$ cat config.mk
export PLATFORM = asap7
export DESIGN_NAME = rram_op_counter_flat
export DESIGN_NICKNAME = d
export VERILOG_FILES = /design/src/rtl/rram_op_counter_if.sv /design/src/rtl/rram_op_counter.sv /design/src/flat_wrapper.sv
export SDC_FILE = /design/constraint.sdc
export NUM_CORES = 1
export LEC_CHECK = 0
export BUFFER_PORTS_ARGS = -buffer_cell BUFx2_ASAP7_75t_R
export CORE_UTILIZATION = 55
export CORNER = WC
export CTS_BUF_LIST = BUFx16f_ASAP7_75t_R
export CTS_CLUSTER_DIAMETER = 5
export DETAILED_ROUTE_END_ITERATION = 8
export GPL_ROUTABILITY_DRIVEN = 1
export PLACE_DENSITY = 0.79
export SYNTH_ARGS = -nofsm -noshare
export SYNTH_HDL_FRONTEND = slang
export SYNTH_SLANG_ARGS = --single-unit
export TNS_END_PERCENT = 50
$ cat constraint.sdc
# times in ps, capacitances in fF
create_clock -name clk -period 472 [get_ports clk]
set_input_delay 47.2 -clock clk [delete_from_list [all_inputs] [get_ports clk]]
set_output_delay 47.2 -clock clk [all_outputs]
set_load 5 [all_outputs]
$ cat src/rtl/rram_op_counter_if.sv
// rram_op_counter_if: command and array-side signals of the RRAM operation
// sequencer. The master (command decoder) issues operations; the slave
// (rram_op_counter) returns status, addresses and array strobes.
interface rram_op_counter_if #(
  parameter int ADDR_W = 5
);
  // Command side
  logic              en;
  logic              start;
  logic [1:0]        mode;
  logic [ADDR_W-1:0] base_add;
  logic [ADDR_W:0]   len;
  logic              abort;
  logic              verify_ok;

  // Status side
  logic              busy;
  logic              done;
  logic              fail;

  // Array / cache side
  logic [ADDR_W-1:0] cache_add;
  logic [ADDR_W-1:0] register_add;
  logic              WE_L;
  logic              RE_L;
  logic              cache_count_flag;
  logic              write_count_flag;
  logic              forming_count_flag;
  logic              read_count_flag;

  modport master (
    output en, start, mode, base_add, len, abort, verify_ok,
    input  busy, done, fail, cache_add, register_add, WE_L, RE_L,
           cache_count_flag, write_count_flag, forming_count_flag, read_count_flag
  );

  modport slave (
    input  en, start, mode, base_add, len, abort, verify_ok,
    output busy, done, fail, cache_add, register_add, WE_L, RE_L,
           cache_count_flag, write_count_flag, forming_count_flag, read_count_flag
  );
endinterface

$ cat src/rtl/rram_op_counter.sv
// rram_op_counter: address and strobe sequencer for RRAM macro operations
// (cache load, cache-to-array write, forming, array read). Each word is one
// PULSE phase followed by one STEP phase that advances the addresses.
// Optional read-back verify with retries is compiled in by defining the
// macro VERIFY_EN; without it verify_ok is ignored and fail stays 0.
module rram_op_counter #(
  parameter int ADDR_W     = 5,
  parameter int PULSE_CYC  = 4,
  parameter int VERIFY_MAX = 3
) (
  input  logic             clk,
  input  logic             rst_n,
  rram_op_counter_if.slave bus
);

  localparam int              PW    = $clog2(PULSE_CYC + 2);
  localparam logic [ADDR_W:0] DEPTH = {1'b1, {ADDR_W{1'b0}}};
  localparam logic [ADDR_W:0] ONE_R = {{ADDR_W{1'b0}}, 1'b1};

  localparam logic [1:0] M_CACHE = 2'b00;
  localparam logic [1:0] M_WRITE = 2'b01;
  localparam logic [1:0] M_FORM  = 2'b10;
  localparam logic [1:0] M_READ  = 2'b11;

`ifdef VERIFY_EN
  localparam int RW = $clog2(VERIFY_MAX + 1);
`endif

  typedef enum logic [2:0] {
    S_IDLE   = 3'd0,
    S_SETUP  = 3'd1,
    S_PULSE  = 3'd2,
    S_STEP   = 3'd3,
    S_DONE   = 3'd4
`ifdef VERIFY_EN
    , S_VERIFY = 3'd5
`endif
  } state_e;

  state_e            state_q;
  logic [1:0]        mode_q;
  logic [ADDR_W:0]   remaining_q;
  logic [PW-1:0]     pulse_cnt_q;
  logic [ADDR_W-1:0] cache_add_q;
  logic [ADDR_W-1:0] register_add_q;
  logic              busy_q;
  logic              done_q;
  logic [3:0]        flags_q;
  logic              we_l_q;
  logic              re_l_q;
`ifdef VERIFY_EN
  logic [RW-1:0]     retry_q;
  logic              fail_q;
`endif

  logic              pulse_we;
  logic              pulse_re;
  logic [PW-1:0]     pulse_len;
  logic              pulse_last;
  logic [ADDR_W:0]   len_clamped;

  // Per-mode pulse shape: which strobe is driven and for how many cycles.
  always_comb begin
    // NOTE: every signal assigned in a combinational block gets a default
    // first, otherwise unlisted paths would infer a latch.
    pulse_we  = 1'b0;
    pulse_re  = 1'b0;
    pulse_len = PW'(1);
    unique case (mode_q)
      M_WRITE, M_FORM: begin
        pulse_we  = 1'b1;
        pulse_len = PW'(PULSE_CYC);
      end
      M_READ:  pulse_re = 1'b1;
      default: ;
    endcase
  end

  assign pulse_last  = (pulse_cnt_q == (pulse_len - PW'(1)));
  assign len_clamped = (bus.len > DEPTH) ? DEPTH : bus.len;

  // Sequencer: state, word/pulse counters, addresses, strobes and status.
  always_ff @(posedge clk or negedge rst_n) begin
    if (!rst_n) begin
      state_q        <= S_IDLE;
      mode_q         <= M_CACHE;
      remaining_q    <= '0;
      pulse_cnt_q    <= '0;
      cache_add_q    <= '0;
      register_add_q <= '0;
      busy_q         <= 1'b0;
      done_q         <= 1'b0;
      flags_q        <= '0;
      we_l_q         <= 1'b1;
      re_l_q         <= 1'b1;
`ifdef VERIFY_EN
      retry_q        <= '0;
      fail_q         <= 1'b0;
`endif
    end else if (bus.abort && (state_q != S_IDLE)) begin
      // NOTE: non-blocking assignments throughout, so every branch reads the
      // pre-edge register values regardless of statement order.
      state_q <= S_IDLE;
      busy_q  <= 1'b0;
      done_q  <= 1'b0;
      flags_q <= '0;
      we_l_q  <= 1'b1;
      re_l_q  <= 1'b1;
    end else if (bus.en) begin
      done_q <= 1'b0;
      unique case (state_q)
        S_IDLE: begin
          if (bus.start) begin
            state_q        <= S_SETUP;
            mode_q         <= bus.mode;
            remaining_q    <= len_clamped;
            cache_add_q    <= '0;
            register_add_q <= bus.base_add;
            busy_q         <= 1'b1;
            flags_q        <= 4'b0001 << bus.mode;
`ifdef VERIFY_EN
            retry_q        <= '0;
            fail_q         <= 1'b0;
`endif
          end
        end

        S_SETUP: begin
          if (remaining_q == '0) begin
            state_q <= S_DONE;
            done_q  <= 1'b1;
            busy_q  <= 1'b0;
            flags_q <= '0;
          end else begin
            state_q     <= S_PULSE;
            pulse_cnt_q <= '0;
            we_l_q      <= ~pulse_we;
            re_l_q      <= ~pulse_re;
          end
        end

        S_PULSE: begin
          if (pulse_last) begin
            pulse_cnt_q <= '0;
            we_l_q      <= 1'b1;
            re_l_q      <= 1'b1;
            state_q     <= S_STEP;
`ifdef VERIFY_EN
            // Write and forming words are read back before advancing.
            if (pulse_we) begin
              state_q <= S_VERIFY;
              re_l_q  <= 1'b0;
            end
`endif
          end else begin
            pulse_cnt_q <= pulse_cnt_q + PW'(1);
          end
        end

        S_STEP: begin
          cache_add_q    <= cache_add_q + ADDR_W'(1);
          register_add_q <= register_add_q + ADDR_W'(1);
          remaining_q    <= remaining_q - ONE_R;
`ifdef VERIFY_EN
          retry_q        <= '0;
`endif
          if (remaining_q == ONE_R) begin
            state_q <= S_DONE;
            done_q  <= 1'b1;
            busy_q  <= 1'b0;
            flags_q <= '0;
          end else begin
            state_q     <= S_PULSE;
            pulse_cnt_q <= '0;
            we_l_q      <= ~pulse_we;
            re_l_q      <= ~pulse_re;
          end
        end

`ifdef VERIFY_EN
        // Cycle 1 strobes RE_L, cycle 2 samples the compare result.
        S_VERIFY: begin
          if (pulse_cnt_q == '0) begin
            re_l_q      <= 1'b1;
            pulse_cnt_q <= PW'(1);
          end else begin
            pulse_cnt_q <= '0;
            if (bus.verify_ok) begin
              state_q <= S_STEP;
            end else if (retry_q == RW'(VERIFY_MAX)) begin
              state_q <= S_DONE;
              fail_q  <= 1'b1;
              done_q  <= 1'b1;
              busy_q  <= 1'b0;
              flags_q <= '0;
            end else begin
              retry_q <= retry_q + RW'(1);
              state_q <= S_PULSE;
              we_l_q  <= 1'b0;
            end
          end
        end
`endif

        S_DONE:  state_q <= S_IDLE;
        default: state_q <= S_IDLE;
      endcase
    end
  end

  // Strobes are gated by en so a freeze releases the array immediately while
  // the pulse timer holds; the pulse resumes when en returns.
  assign bus.WE_L = we_l_q | ~bus.en;
  assign bus.RE_L = re_l_q | ~bus.en;

  assign bus.busy               = busy_q;
  assign bus.done               = done_q;
  assign bus.cache_add          = cache_add_q;
  assign bus.register_add       = register_add_q;
  assign bus.cache_count_flag   = flags_q[0];
  assign bus.write_count_flag   = flags_q[1];
  assign bus.forming_count_flag = flags_q[2];
  assign bus.read_count_flag    = flags_q[3];

`ifdef VERIFY_EN
  assign bus.fail = fail_q;
`else
  // Without read-back verify the compare input has no consumer.
  logic unused_verify;
  assign unused_verify = bus.verify_ok ^ (VERIFY_MAX == 0);
  assign bus.fail      = 1'b0;
`endif

endmodule

$ cat src/flat_wrapper.sv
// flat-port wrapper written by rule: the top's interface ports become plain ports
module rram_op_counter_flat 
#(
  parameter int ADDR_W     = 5,
  parameter int PULSE_CYC  = 4,
  parameter int VERIFY_MAX = 3
)
  (clk, rst_n, bus_en, bus_start, bus_mode, bus_base_add, bus_len, bus_abort, bus_verify_ok, bus_busy, bus_done, bus_fail, bus_cache_add, bus_register_add, bus_WE_L, bus_RE_L, bus_cache_count_flag, bus_write_count_flag, bus_forming_count_flag, bus_read_count_flag);
  rram_op_counter_if #(.ADDR_W(ADDR_W)) bus_i ();
  input  logic clk;
  input  logic rst_n;
  input wire logic [$bits(bus_i.en)-1:0] bus_en;
  input wire logic [$bits(bus_i.start)-1:0] bus_start;
  input wire logic [$bits(bus_i.mode)-1:0] bus_mode;
  input wire logic [$bits(bus_i.base_add)-1:0] bus_base_add;
  input wire logic [$bits(bus_i.len)-1:0] bus_len;
  input wire logic [$bits(bus_i.abort)-1:0] bus_abort;
  input wire logic [$bits(bus_i.verify_ok)-1:0] bus_verify_ok;
  output wire logic [$bits(bus_i.busy)-1:0] bus_busy;
  output wire logic [$bits(bus_i.done)-1:0] bus_done;
  output wire logic [$bits(bus_i.fail)-1:0] bus_fail;
  output wire logic [$bits(bus_i.cache_add)-1:0] bus_cache_add;
  output wire logic [$bits(bus_i.register_add)-1:0] bus_register_add;
  output wire logic [$bits(bus_i.WE_L)-1:0] bus_WE_L;
  output wire logic [$bits(bus_i.RE_L)-1:0] bus_RE_L;
  output wire logic [$bits(bus_i.cache_count_flag)-1:0] bus_cache_count_flag;
  output wire logic [$bits(bus_i.write_count_flag)-1:0] bus_write_count_flag;
  output wire logic [$bits(bus_i.forming_count_flag)-1:0] bus_forming_count_flag;
  output wire logic [$bits(bus_i.read_count_flag)-1:0] bus_read_count_flag;
  assign bus_i.en = bus_en;
  assign bus_i.start = bus_start;
  assign bus_i.mode = bus_mode;
  assign bus_i.base_add = bus_base_add;
  assign bus_i.len = bus_len;
  assign bus_i.abort = bus_abort;
  assign bus_i.verify_ok = bus_verify_ok;
  assign bus_busy = bus_i.busy;
  assign bus_done = bus_i.done;
  assign bus_fail = bus_i.fail;
  assign bus_cache_add = bus_i.cache_add;
  assign bus_register_add = bus_i.register_add;
  assign bus_WE_L = bus_i.WE_L;
  assign bus_RE_L = bus_i.RE_L;
  assign bus_cache_count_flag = bus_i.cache_count_flag;
  assign bus_write_count_flag = bus_i.write_count_flag;
  assign bus_forming_count_flag = bus_i.forming_count_flag;
  assign bus_read_count_flag = bus_i.read_count_flag;
  rram_op_counter #(.ADDR_W(ADDR_W), .PULSE_CYC(PULSE_CYC), .VERIFY_MAX(VERIFY_MAX)) u_core (.clk(clk), .rst_n(rst_n), .bus(bus_i));
endmodule
==> flow_metrics.tcl, run 1 <==
set metrics [dict create \
    cts_made_buffers 5 \
    final-max-slew-violation-count 0 \
    period_share 0.911 \
    clock.fmax_mhz 2330 \
    grt_start_max_net_pins 24 \
    critPathKind "flop to flop" \
    synth_fa_ha_area_frac 0 \
    hold_viol_final 0 \
    drt-initial-drc-count 39 \
    p_sw_uw 147 \
    grt_pass1_wl_um 900 \
    slowest_stage "DFFASRHQNx1" \
    via_count 2303 \
    outcome "completed" \
    clkLatencyLatePin_ps 55 \
    wl_m3_um 276 \
    cp_max_fo 6 \
    synth_top_area_share 0.408 \
    grt_pass1_vias 2118 \
    grt_util_all_layers 0.0788 \
    synth_compound_area_frac 0.230 \
    leakagePower_uw 0.357 \
    hold_buffers 0 \
    cp-startpoint "u_core.state_q[1]" \
    ys_async_sr_fraction 1.00 \
    drtAntennaViolNets 0 \
    synth_comb_area_leader "simple AND/OR/NAND/NOR gates" \
    critPathMaxStageDelay_ps 119 \
    synth-simple-area-share 0.237 \
    ctsResizeCount 0 \
    syn-cell-area_um2 29.7 \
    crit_family "simple AND/OR/NAND/NOR gates" \
    route.m4.wl_um 51 \
    reg2reg_to "u_core.flags_q[1]" \
    cts.sinks 32 \
    tightest_slew_ps 162 \
    synthXorXnorAreaFrac 0.0177 \
    htree_levels 2 \
    path_cells "BUFx2, XNOR2x1, AND3x1, OR4x1, NAND2x1, AO32x1" \
    ctsLongestPathBuffers 2 \
    p_per_area_nw_per_um2 10100 \
    fin_ws_ps 42.1 \
    port_buffers 35 \
    detailed_place_hpwl_um 416 \
    pre_cts_ws_ps 48.4 \
    die_height_um 9.35 \
    switching_share 0.402 \
    yosysTopAreaCell "DFFASRHQNx1" \
    diodes 0 \
    synth_cells 221 \
    ff2ff_path_depth 6 \
    critPathRequiredTime_ps 493 \
    gp_congestion 0.568 \
    mostFrequentLayoutCell "BUFx2" \
    p_int_uw 217 \
    finalSetupViolCount 0 \
    drt_wl_total_um 550 \
    synthTopCellsByArea "DFFASRHQNx1, AO21x1, INVx1, AO32x1, NAND2x1" \
    fillers 293 \
    num_io_pins 38 \
    tritoncts "done" \
    p_comb_frac 0.456 \
    clk_pin_slew_ps 14 \
    synth-seq-cells 32 \
    hold_path_class "input port to asynchronous set/reset pin" \
    overflow 0 \
    pwr-share-clk 0.240 \
    drt-m2-wl_um 197 \
    cts_root_buf "BUFx16f" \
    vias_per_cell 6.73 \
    slew-limit-headroom 0.492 \
    dr.pass1.iters 3 \
    ys_types 40 \
    coreArea_um2 51.2 \
    reg2reg_from "u_core.state_q[1]" \
    final.setup.tns_ps 0 \
    cts_setup_buffers 0 \
    skew_ps 2.80 \
    avgRoutedWirePerCell_um 1.61 \
    crit_buf_inv 1 \
    crit_arrival_ps 451 \
    rsz0062_at_grt "false" \
    crit_path_end_kind "flop" \
    max_cap_viol_count 0 \
    syn_to_final_growth_pct 21.9 \
    startpoint_type "flop" \
    avgSynthCellArea_um2 0.134 \
    initial_utilization 0.580 \
    final_cell_mix "BUFx2, INVx1, DFFASRHQNx1, TIEHIx1, AO21x1" \
    ys_warn_count 1 \
    period_needed_ps 430 \
    die_w_um 9.35 \
    drc 0 \
    synth_ff_type "DFFASRHQNx1" \
    drive_above_1_share 0.286 \
    max-vdd-ir-drop_v 0.00341 \
    r2r_setup_slack_ps 42 \
    fin_nets 308 \
    ys_seq_area_frac 0.408 \
    dieArea_um2 87.4 \
    pwr-share-seq 0.304 \
    fp-row-count 26 \
]
## how the worst max path moves through the flow
stage	cells after the start	slack, ps	endpoint
2_1_floorplan	5	54	u_core.pulse_cnt_q[1]
3_5_place_dp	6	48	u_core.flags_q[1]
3_3_place_gp	6	52	u_core.flags_q[0]
4_1_cts	6	46	u_core.flags_q[1]
5_1_grt	6	30	u_core.flags_q[1]
6_report	6	42	u_core.flags_q[1]
## logic make-up after synthesis
group,after synthesis
compound gates,61
buf+inv,51
other cells,2
simple gates,72
xor+xnor,3
flops,32
## metal layers
metal / global-route usage / part of all wire / vias up
M2: 0.173 / 0.36 / 1276
M6: 0 / 0 / 0
M5: 0.0303 / 0.045 / 0
M3: 0.157 / 0.50 / 133
M4: 0.0244 / 0.093 / 28
M7: 0 / 0 / -
M1: - / - / 866
## state kept, by name (all words and copies together) (netlist names)
| signal | count |
|---|---|
| u_core.remaining_q | 6 |
| u_core.bus.cache_add | 5 |
| u_core.bus.register_add | 5 |
| u_core.flags_q | 4 |
| u_core.pulse_cnt_q | 3 |
| u_core.state_q | 3 |
| u_core.mode_q | 2 |
| u_core.bus.busy | 1 |
| u_core.bus.done | 1 |
| u_core.re_l_q | 1 |
| u_core.we_l_q | 1 |
## Yosys cell counts, drive strengths merged, types with 3 or more instances
cell type  instances
NOR2               9
OR3                7
AO32              12
AND5               3
NAND3              4
AOI21              3
INV               35
AND2               7
DFFASRHQN         32
OR4                4
OA21               5
NAND2             15
BUF               16
AO21              25
AND3              11
AOI22              3
OR5                4
OAI21              5
AND4               3
OR2                5
## layout make-up
type                       instances  area, µm²  share of cell area
inverter                          35       1.55              0.0427
timing repair buffer              46       3.35              0.0926
tap                               52       1.52              0.0419
sequential                        32       12.1               0.335
tie                               33       1.44              0.0399
clock buffer                       5       1.60              0.0443
multi-input combinational        136       14.4               0.397
clock inverter                     3      0.233             0.00644
## power by group through the flow
stage                     sequential (µW)  combinational, µW  clock [µW]
after floorplan                       109                142           0
after global placement                111                163           0
after detailed placement              111                165           0
after CTS                             111                166        88.4
after global routing                  112                173        90.6
final                                 111                166        87.6
## stage by stage
stage / util / hold WS [ps] / area [µm²] / cells / power, µW
finish: 0.708 / 21.9 / 36.2 / 342 / 364
global route: 0.708 / 24.9 / 36.2 / 342 / 376
CTS: 0.708 / 23.3 / 36.2 / 342 / 365
detailed placement: 0.672 / 82.8 / 34.4 / 334 / 276
global placement: 0.672 / 82.5 / 34.4 / 334 / 274
floorplan: - / 4.36 / 31.1 / 252 / 251
Power figures use the tool's default switching activity.
==> inputs of run 2 (changes only) <==
- CORE_ASPECT_RATIO: unset -> 2
==> flow_metrics.tcl, run 2 (same netlist as run 1, synthesis figures left out) <==
set metrics [dict create \
    mostFrequentLayoutCell "BUFx2" \
    max_cap_viol_count 0 \
    initial_utilization 0.564 \
    dr.pass1.iters 4 \
    avgRoutedWirePerCell_um 1.56 \
    leakagePower_uw 0.353 \
    reg2reg_from "u_core.remaining_q[2]" \
    p_int_uw 216 \
    placed_cells 357 \
    ctsResizeCount 0 \
    skew_ps 3.22 \
    pwr-share-clk 0.234 \
    clock.fmax_mhz 2300 \
    startpoint_type "flop" \
    drtAntennaViolNets 0 \
    path_cells "AND5x1, AO211x2, AO221x2, OR5x1, NAND2x2" \
    htree_levels 2 \
    slowest_stage "DFFASRHQNx1" \
    critPathRequiredTime_ps 493 \
    ctsLongestPathBuffers 2 \
    clk_pin_slew_ps 14 \
    top_register "u_core.remaining_q" \
    hold_path_class "input port to asynchronous set/reset pin" \
    crit_path_end_kind "flop" \
    fin_ws_ps 37.8 \
    crit_arrival_ps 455 \
    final-max-slew-violation-count 0 \
    fp-row-count 38 \
    syn_to_final_growth_pct 23.8 \
    drive_above_1_share 0.277 \
    drt_wl_total_um 569 \
    p_sw_uw 144 \
    tritoncts "done" \
    outcome "completed" \
    largest_reg_flops 6 \
    switching_share 0.400 \
    period_needed_ps 434 \
    final_cell_mix "BUFx2, INVx1, DFFASRHQNx1, TIEHIx1, AO21x1" \
    detailed_place_hpwl_um 440 \
    p_comb_frac 0.462 \
    grt_start_max_net_pins 18 \
    tightest_slew_ps 146 \
    coreArea_um2 52.6 \
    finalSetupViolCount 0 \
    max-vdd-ir-drop_v 0.00500 \
    diodes 0 \
    cts.sinks 32 \
    gp_congestion 0.494 \
    ff2ff_path_depth 5 \
    drc 0 \
    slew-limit-headroom 0.544 \
    p_total_uw 360 \
    hold_buffers 0 \
    die_height_um 12.4 \
    grt_util_all_layers 0.0824 \
    dieArea_um2 89.2 \
    period_share 0.920 \
    pwr-share-seq 0.304 \
    via_count 2285 \
    rsz0062_at_grt "false" \
    vias_per_cell 6.26 \
    p_per_area_nw_per_um2 9810 \
    port_buffers 35 \
    grt_pass1_wl_um 930 \
    die_w_um 7.20 \
    pre_cts_ws_ps 41.8 \
    cts_setup_buffers 0 \
    grt_pass1_vias 2167 \
    final.setup.tns_ps 0 \
    drt-initial-drc-count 58 \
    fin_cells 365 \
    clkLatencyLatePin_ps 55 \
    cts_root_buf "BUFx16f" \
    critPathKind "flop to flop" \
    r2r_setup_slack_ps 38 \
    cts_made_buffers 5 \
    cp_max_fo 6 \
    hold_viol_final 0 \
    reg2reg_to "u_core.pulse_cnt_q[1]" \
    num_io_pins 38 \
    fin_nets 307 \
    overflow 0 \
    utilization 0.698 \
    critPathMaxStageDelay_ps 114 \
]
## run 2: final cells by class
type                            instances  area [µm²]
Tap cell                               76        2.22
Multi-Input combinational cell        136        14.4
Inverter                               35        1.55
Timing Repair Buffer                   45        3.28
Tie cell                               33        1.44
Clock buffer                            5        1.60
Clock inverter                          3       0.146
Sequential cell                        32        12.1
Fill cell                             295        15.9
## run 2: critical path: cells and delay by family (launching register included)
kind | cells | cell delay (ps)
and+or+nand+nor | 3 | 175
DFF | 1 | 114
AOI/OAI and AO/OA | 2 | 109
## run 2: worst max-delay path by stage
stage                                      from               endpoint  slack [ps]  cells past startpoint
after global placement    u_core.remaining_q[2]  u_core.pulse_cnt_q[1]          48                      5
after detailed placement  u_core.remaining_q[2]  u_core.pulse_cnt_q[1]          42                      5
after floorplan           u_core.remaining_q[0]  u_core.pulse_cnt_q[1]          54                      5
final                     u_core.remaining_q[2]  u_core.pulse_cnt_q[1]          38                      5
after global routing      u_core.remaining_q[2]  u_core.pulse_cnt_q[1]          28                      5
after CTS                 u_core.remaining_q[2]  u_core.pulse_cnt_q[1]          37                      5
## run 2: metrics by stage
| step | hold WS [ps] | cell area (µm²) |
|---|---|---|
| global route | 12.5 | 36.8 |
| detailed placement | 71.9 | 35.0 |
| global placement | 70.2 | 35.0 |
| CTS | 11.0 | 36.8 |
| floorplan | 4.36 | 31.1 |
| finish | 9.53 | 36.8 |
## run 2: power groups by stage
stage / registers, µW / logic [µW] / clock network, µW
final: 109 / 167 / 84.3
after CTS: 109 / 167 / 85.0
after global placement: 109 / 164 / 0
after global routing: 111 / 174 / 87.1
after floorplan: 109 / 142 / 0
after detailed placement: 110 / 166 / 0
## run 2: routing by layer
metal	global-route usage	wire length [µm]
M2	0.158	175
M6	0	0
M5	0.0411	29
M3	0.176	311
M7	0	0
M4	0.0271	52
==> inputs of run 3 (changes only) <==
- ABC_CLOCK_PERIOD_IN_PS: unset -> 472
- MAX_ROUTING_LAYER: unset -> M5
==> flow_metrics.tcl, run 3 (same netlist as run 1, synthesis figures left out) <==
set metrics [dict create \
    cp_max_fo 6 \
    initial_utilization 0.564 \
    pwr-share-seq 0.303 \
    p_sw_uw 144 \
    grt_pass1_vias 2199 \
    switching_share 0.400 \
    period_needed_ps 431 \
    pwr-share-clk 0.233 \
    final-max-slew-violation-count 0 \
    hold_buffers 0 \
    ff2ff_path_depth 5 \
    cts_setup_buffers 0 \
    hold_viol_final 0 \
    top_register "u_core.remaining_q" \
    drtAntennaViolNets 0 \
    clk_pin_slew_ps 13 \
    hold_ws_ps 10.4 \
    dr.pass1.iters 4 \
    crit_arrival_ps 452 \
    fin_cells 365 \
    drt_wl_total_um 568 \
    p_comb_frac 0.464 \
    dieArea_um2 89.2 \
    mostFrequentLayoutCell "BUFx2" \
    cts_made_buffers 5 \
    drive_above_1_share 0.277 \
    critPathKind "flop to flop" \
    outcome "completed" \
    period_share 0.913 \
    gp_congestion 0.544 \
    slew-limit-headroom 0.537 \
    fin_nets 307 \
    fp-row-count 38 \
    startpoint_type "flop" \
    crit_path_end_kind "flop" \
    num_io_pins 38 \
    hold_path_class "input port to asynchronous set/reset pin" \
    finalSetupViolCount 0 \
    skew_ps 2.65 \
    htree_levels 2 \
    p_per_area_nw_per_um2 9810 \
    syn_to_final_growth_pct 23.8 \
    p_int_uw 216 \
    cts_root_buf "BUFx16f" \
    largest_reg_flops 6 \
    clock.fmax_mhz 2320 \
    drt-m2-wl_um 184 \
    port_buffers 35 \
    coreArea_um2 52.6 \
    fin_ws_ps 41.3 \
    max_cap_viol_count 0 \
    grt_start_max_net_pins 18 \
    route.m4.wl_um 45 \
    max-vdd-ir-drop_v 0.00473 \
    placed_cells 357 \
    diodes 0 \
    p_total_uw 361 \
    tightest_slew_ps 148 \
    vias_per_cell 6.22 \
    detailed_place_hpwl_um 439 \
    tritoncts "done" \
    clkLatencyLatePin_ps 55 \
    critPathRequiredTime_ps 493 \
    die_w_um 7.20 \
    drt-initial-drc-count 65 \
    overflow 0 \
    final_cell_mix "BUFx2, INVx1, DFFASRHQNx1, TIEHIx1, AO21x1" \
    rsz0062_at_grt "false" \
    final.setup.tns_ps 0 \
    grt_util_all_layers 0.108 \
    cts.sinks 32 \
    ctsLongestPathBuffers 2 \
    leakagePower_uw 0.353 \
    ctsResizeCount 0 \
    pre_cts_ws_ps 41.8 \
    grt_pass1_wl_um 949 \
    die_height_um 12.4 \
    drc 0 \
    avgRoutedWirePerCell_um 1.56 \
    wl_m3_um 308 \
    r2r_setup_slack_ps 41 \
    via_count 2269 \
]
## run 3: worst paths after layout
path	startpoint	endpoint
worst max register to register	u_core.remaining_q[2]	u_core.pulse_cnt_q[1]
worst max-delay path	u_core.remaining_q[2]	u_core.pulse_cnt_q[1]
min in group clk	bus_en	u_core.bus.done
max in group asynchronous	rst_n	u_core.state_q[2]
worst min register to register	u_core.bus.busy	u_core.bus.busy
worst min-delay path	rst_n	u_core.bus.cache_add[1]
## run 3: area by class of cell
| cell class | instances | area, µm² |
|---|---|---|
| Timing Repair Buffer | 45 | 3.28 |
| Tie cell | 33 | 1.44 |
| Fill cell | 292 | 15.9 |
| Clock inverter | 3 | 0.146 |
| Tap cell | 76 | 2.22 |
| Inverter | 35 | 1.55 |
| Sequential cell | 32 | 12.1 |
| Clock buffer | 5 | 1.60 |
| Multi-Input combinational cell | 136 | 14.4 |
## run 3: critical path, cell delays in order, from the launching register on
cell and delay (ps):
DFFASRHQNx1 114, AND5x1 63, AO211x2 43, AO221x2 66, OR5x1 87, NAND2x2 24
## run 3: metrics by stage
stage,util,cell area (µm²)
final,0.698,36.8
after global routing,0.698,36.8
after CTS,0.698,36.8
after detailed placement,0.665,35.0
after global placement,0.665,35.0
after floorplan,-,31.1
## run 3: metal layers
metal  part of all wire  global-route usage
M3                 0.54               0.179
M4                0.079              0.0214
M6                    0                   -
M5                0.053              0.0374
M2                 0.32               0.165
M7                    0                   -
## run 3: power by group through the flow
| stage | Combinational (µW) | Sequential (µW) | Clock, µW |
|---|---|---|---|
| after detailed placement | 166 | 110 | 0 |
| after global placement | 164 | 109 | 0 |
| after floorplan | 142 | 109 | 0 |
| after global routing | 175 | 111 | 87.2 |
| after CTS | 167 | 109 | 85.1 |
| final | 167 | 109 | 84.0 |
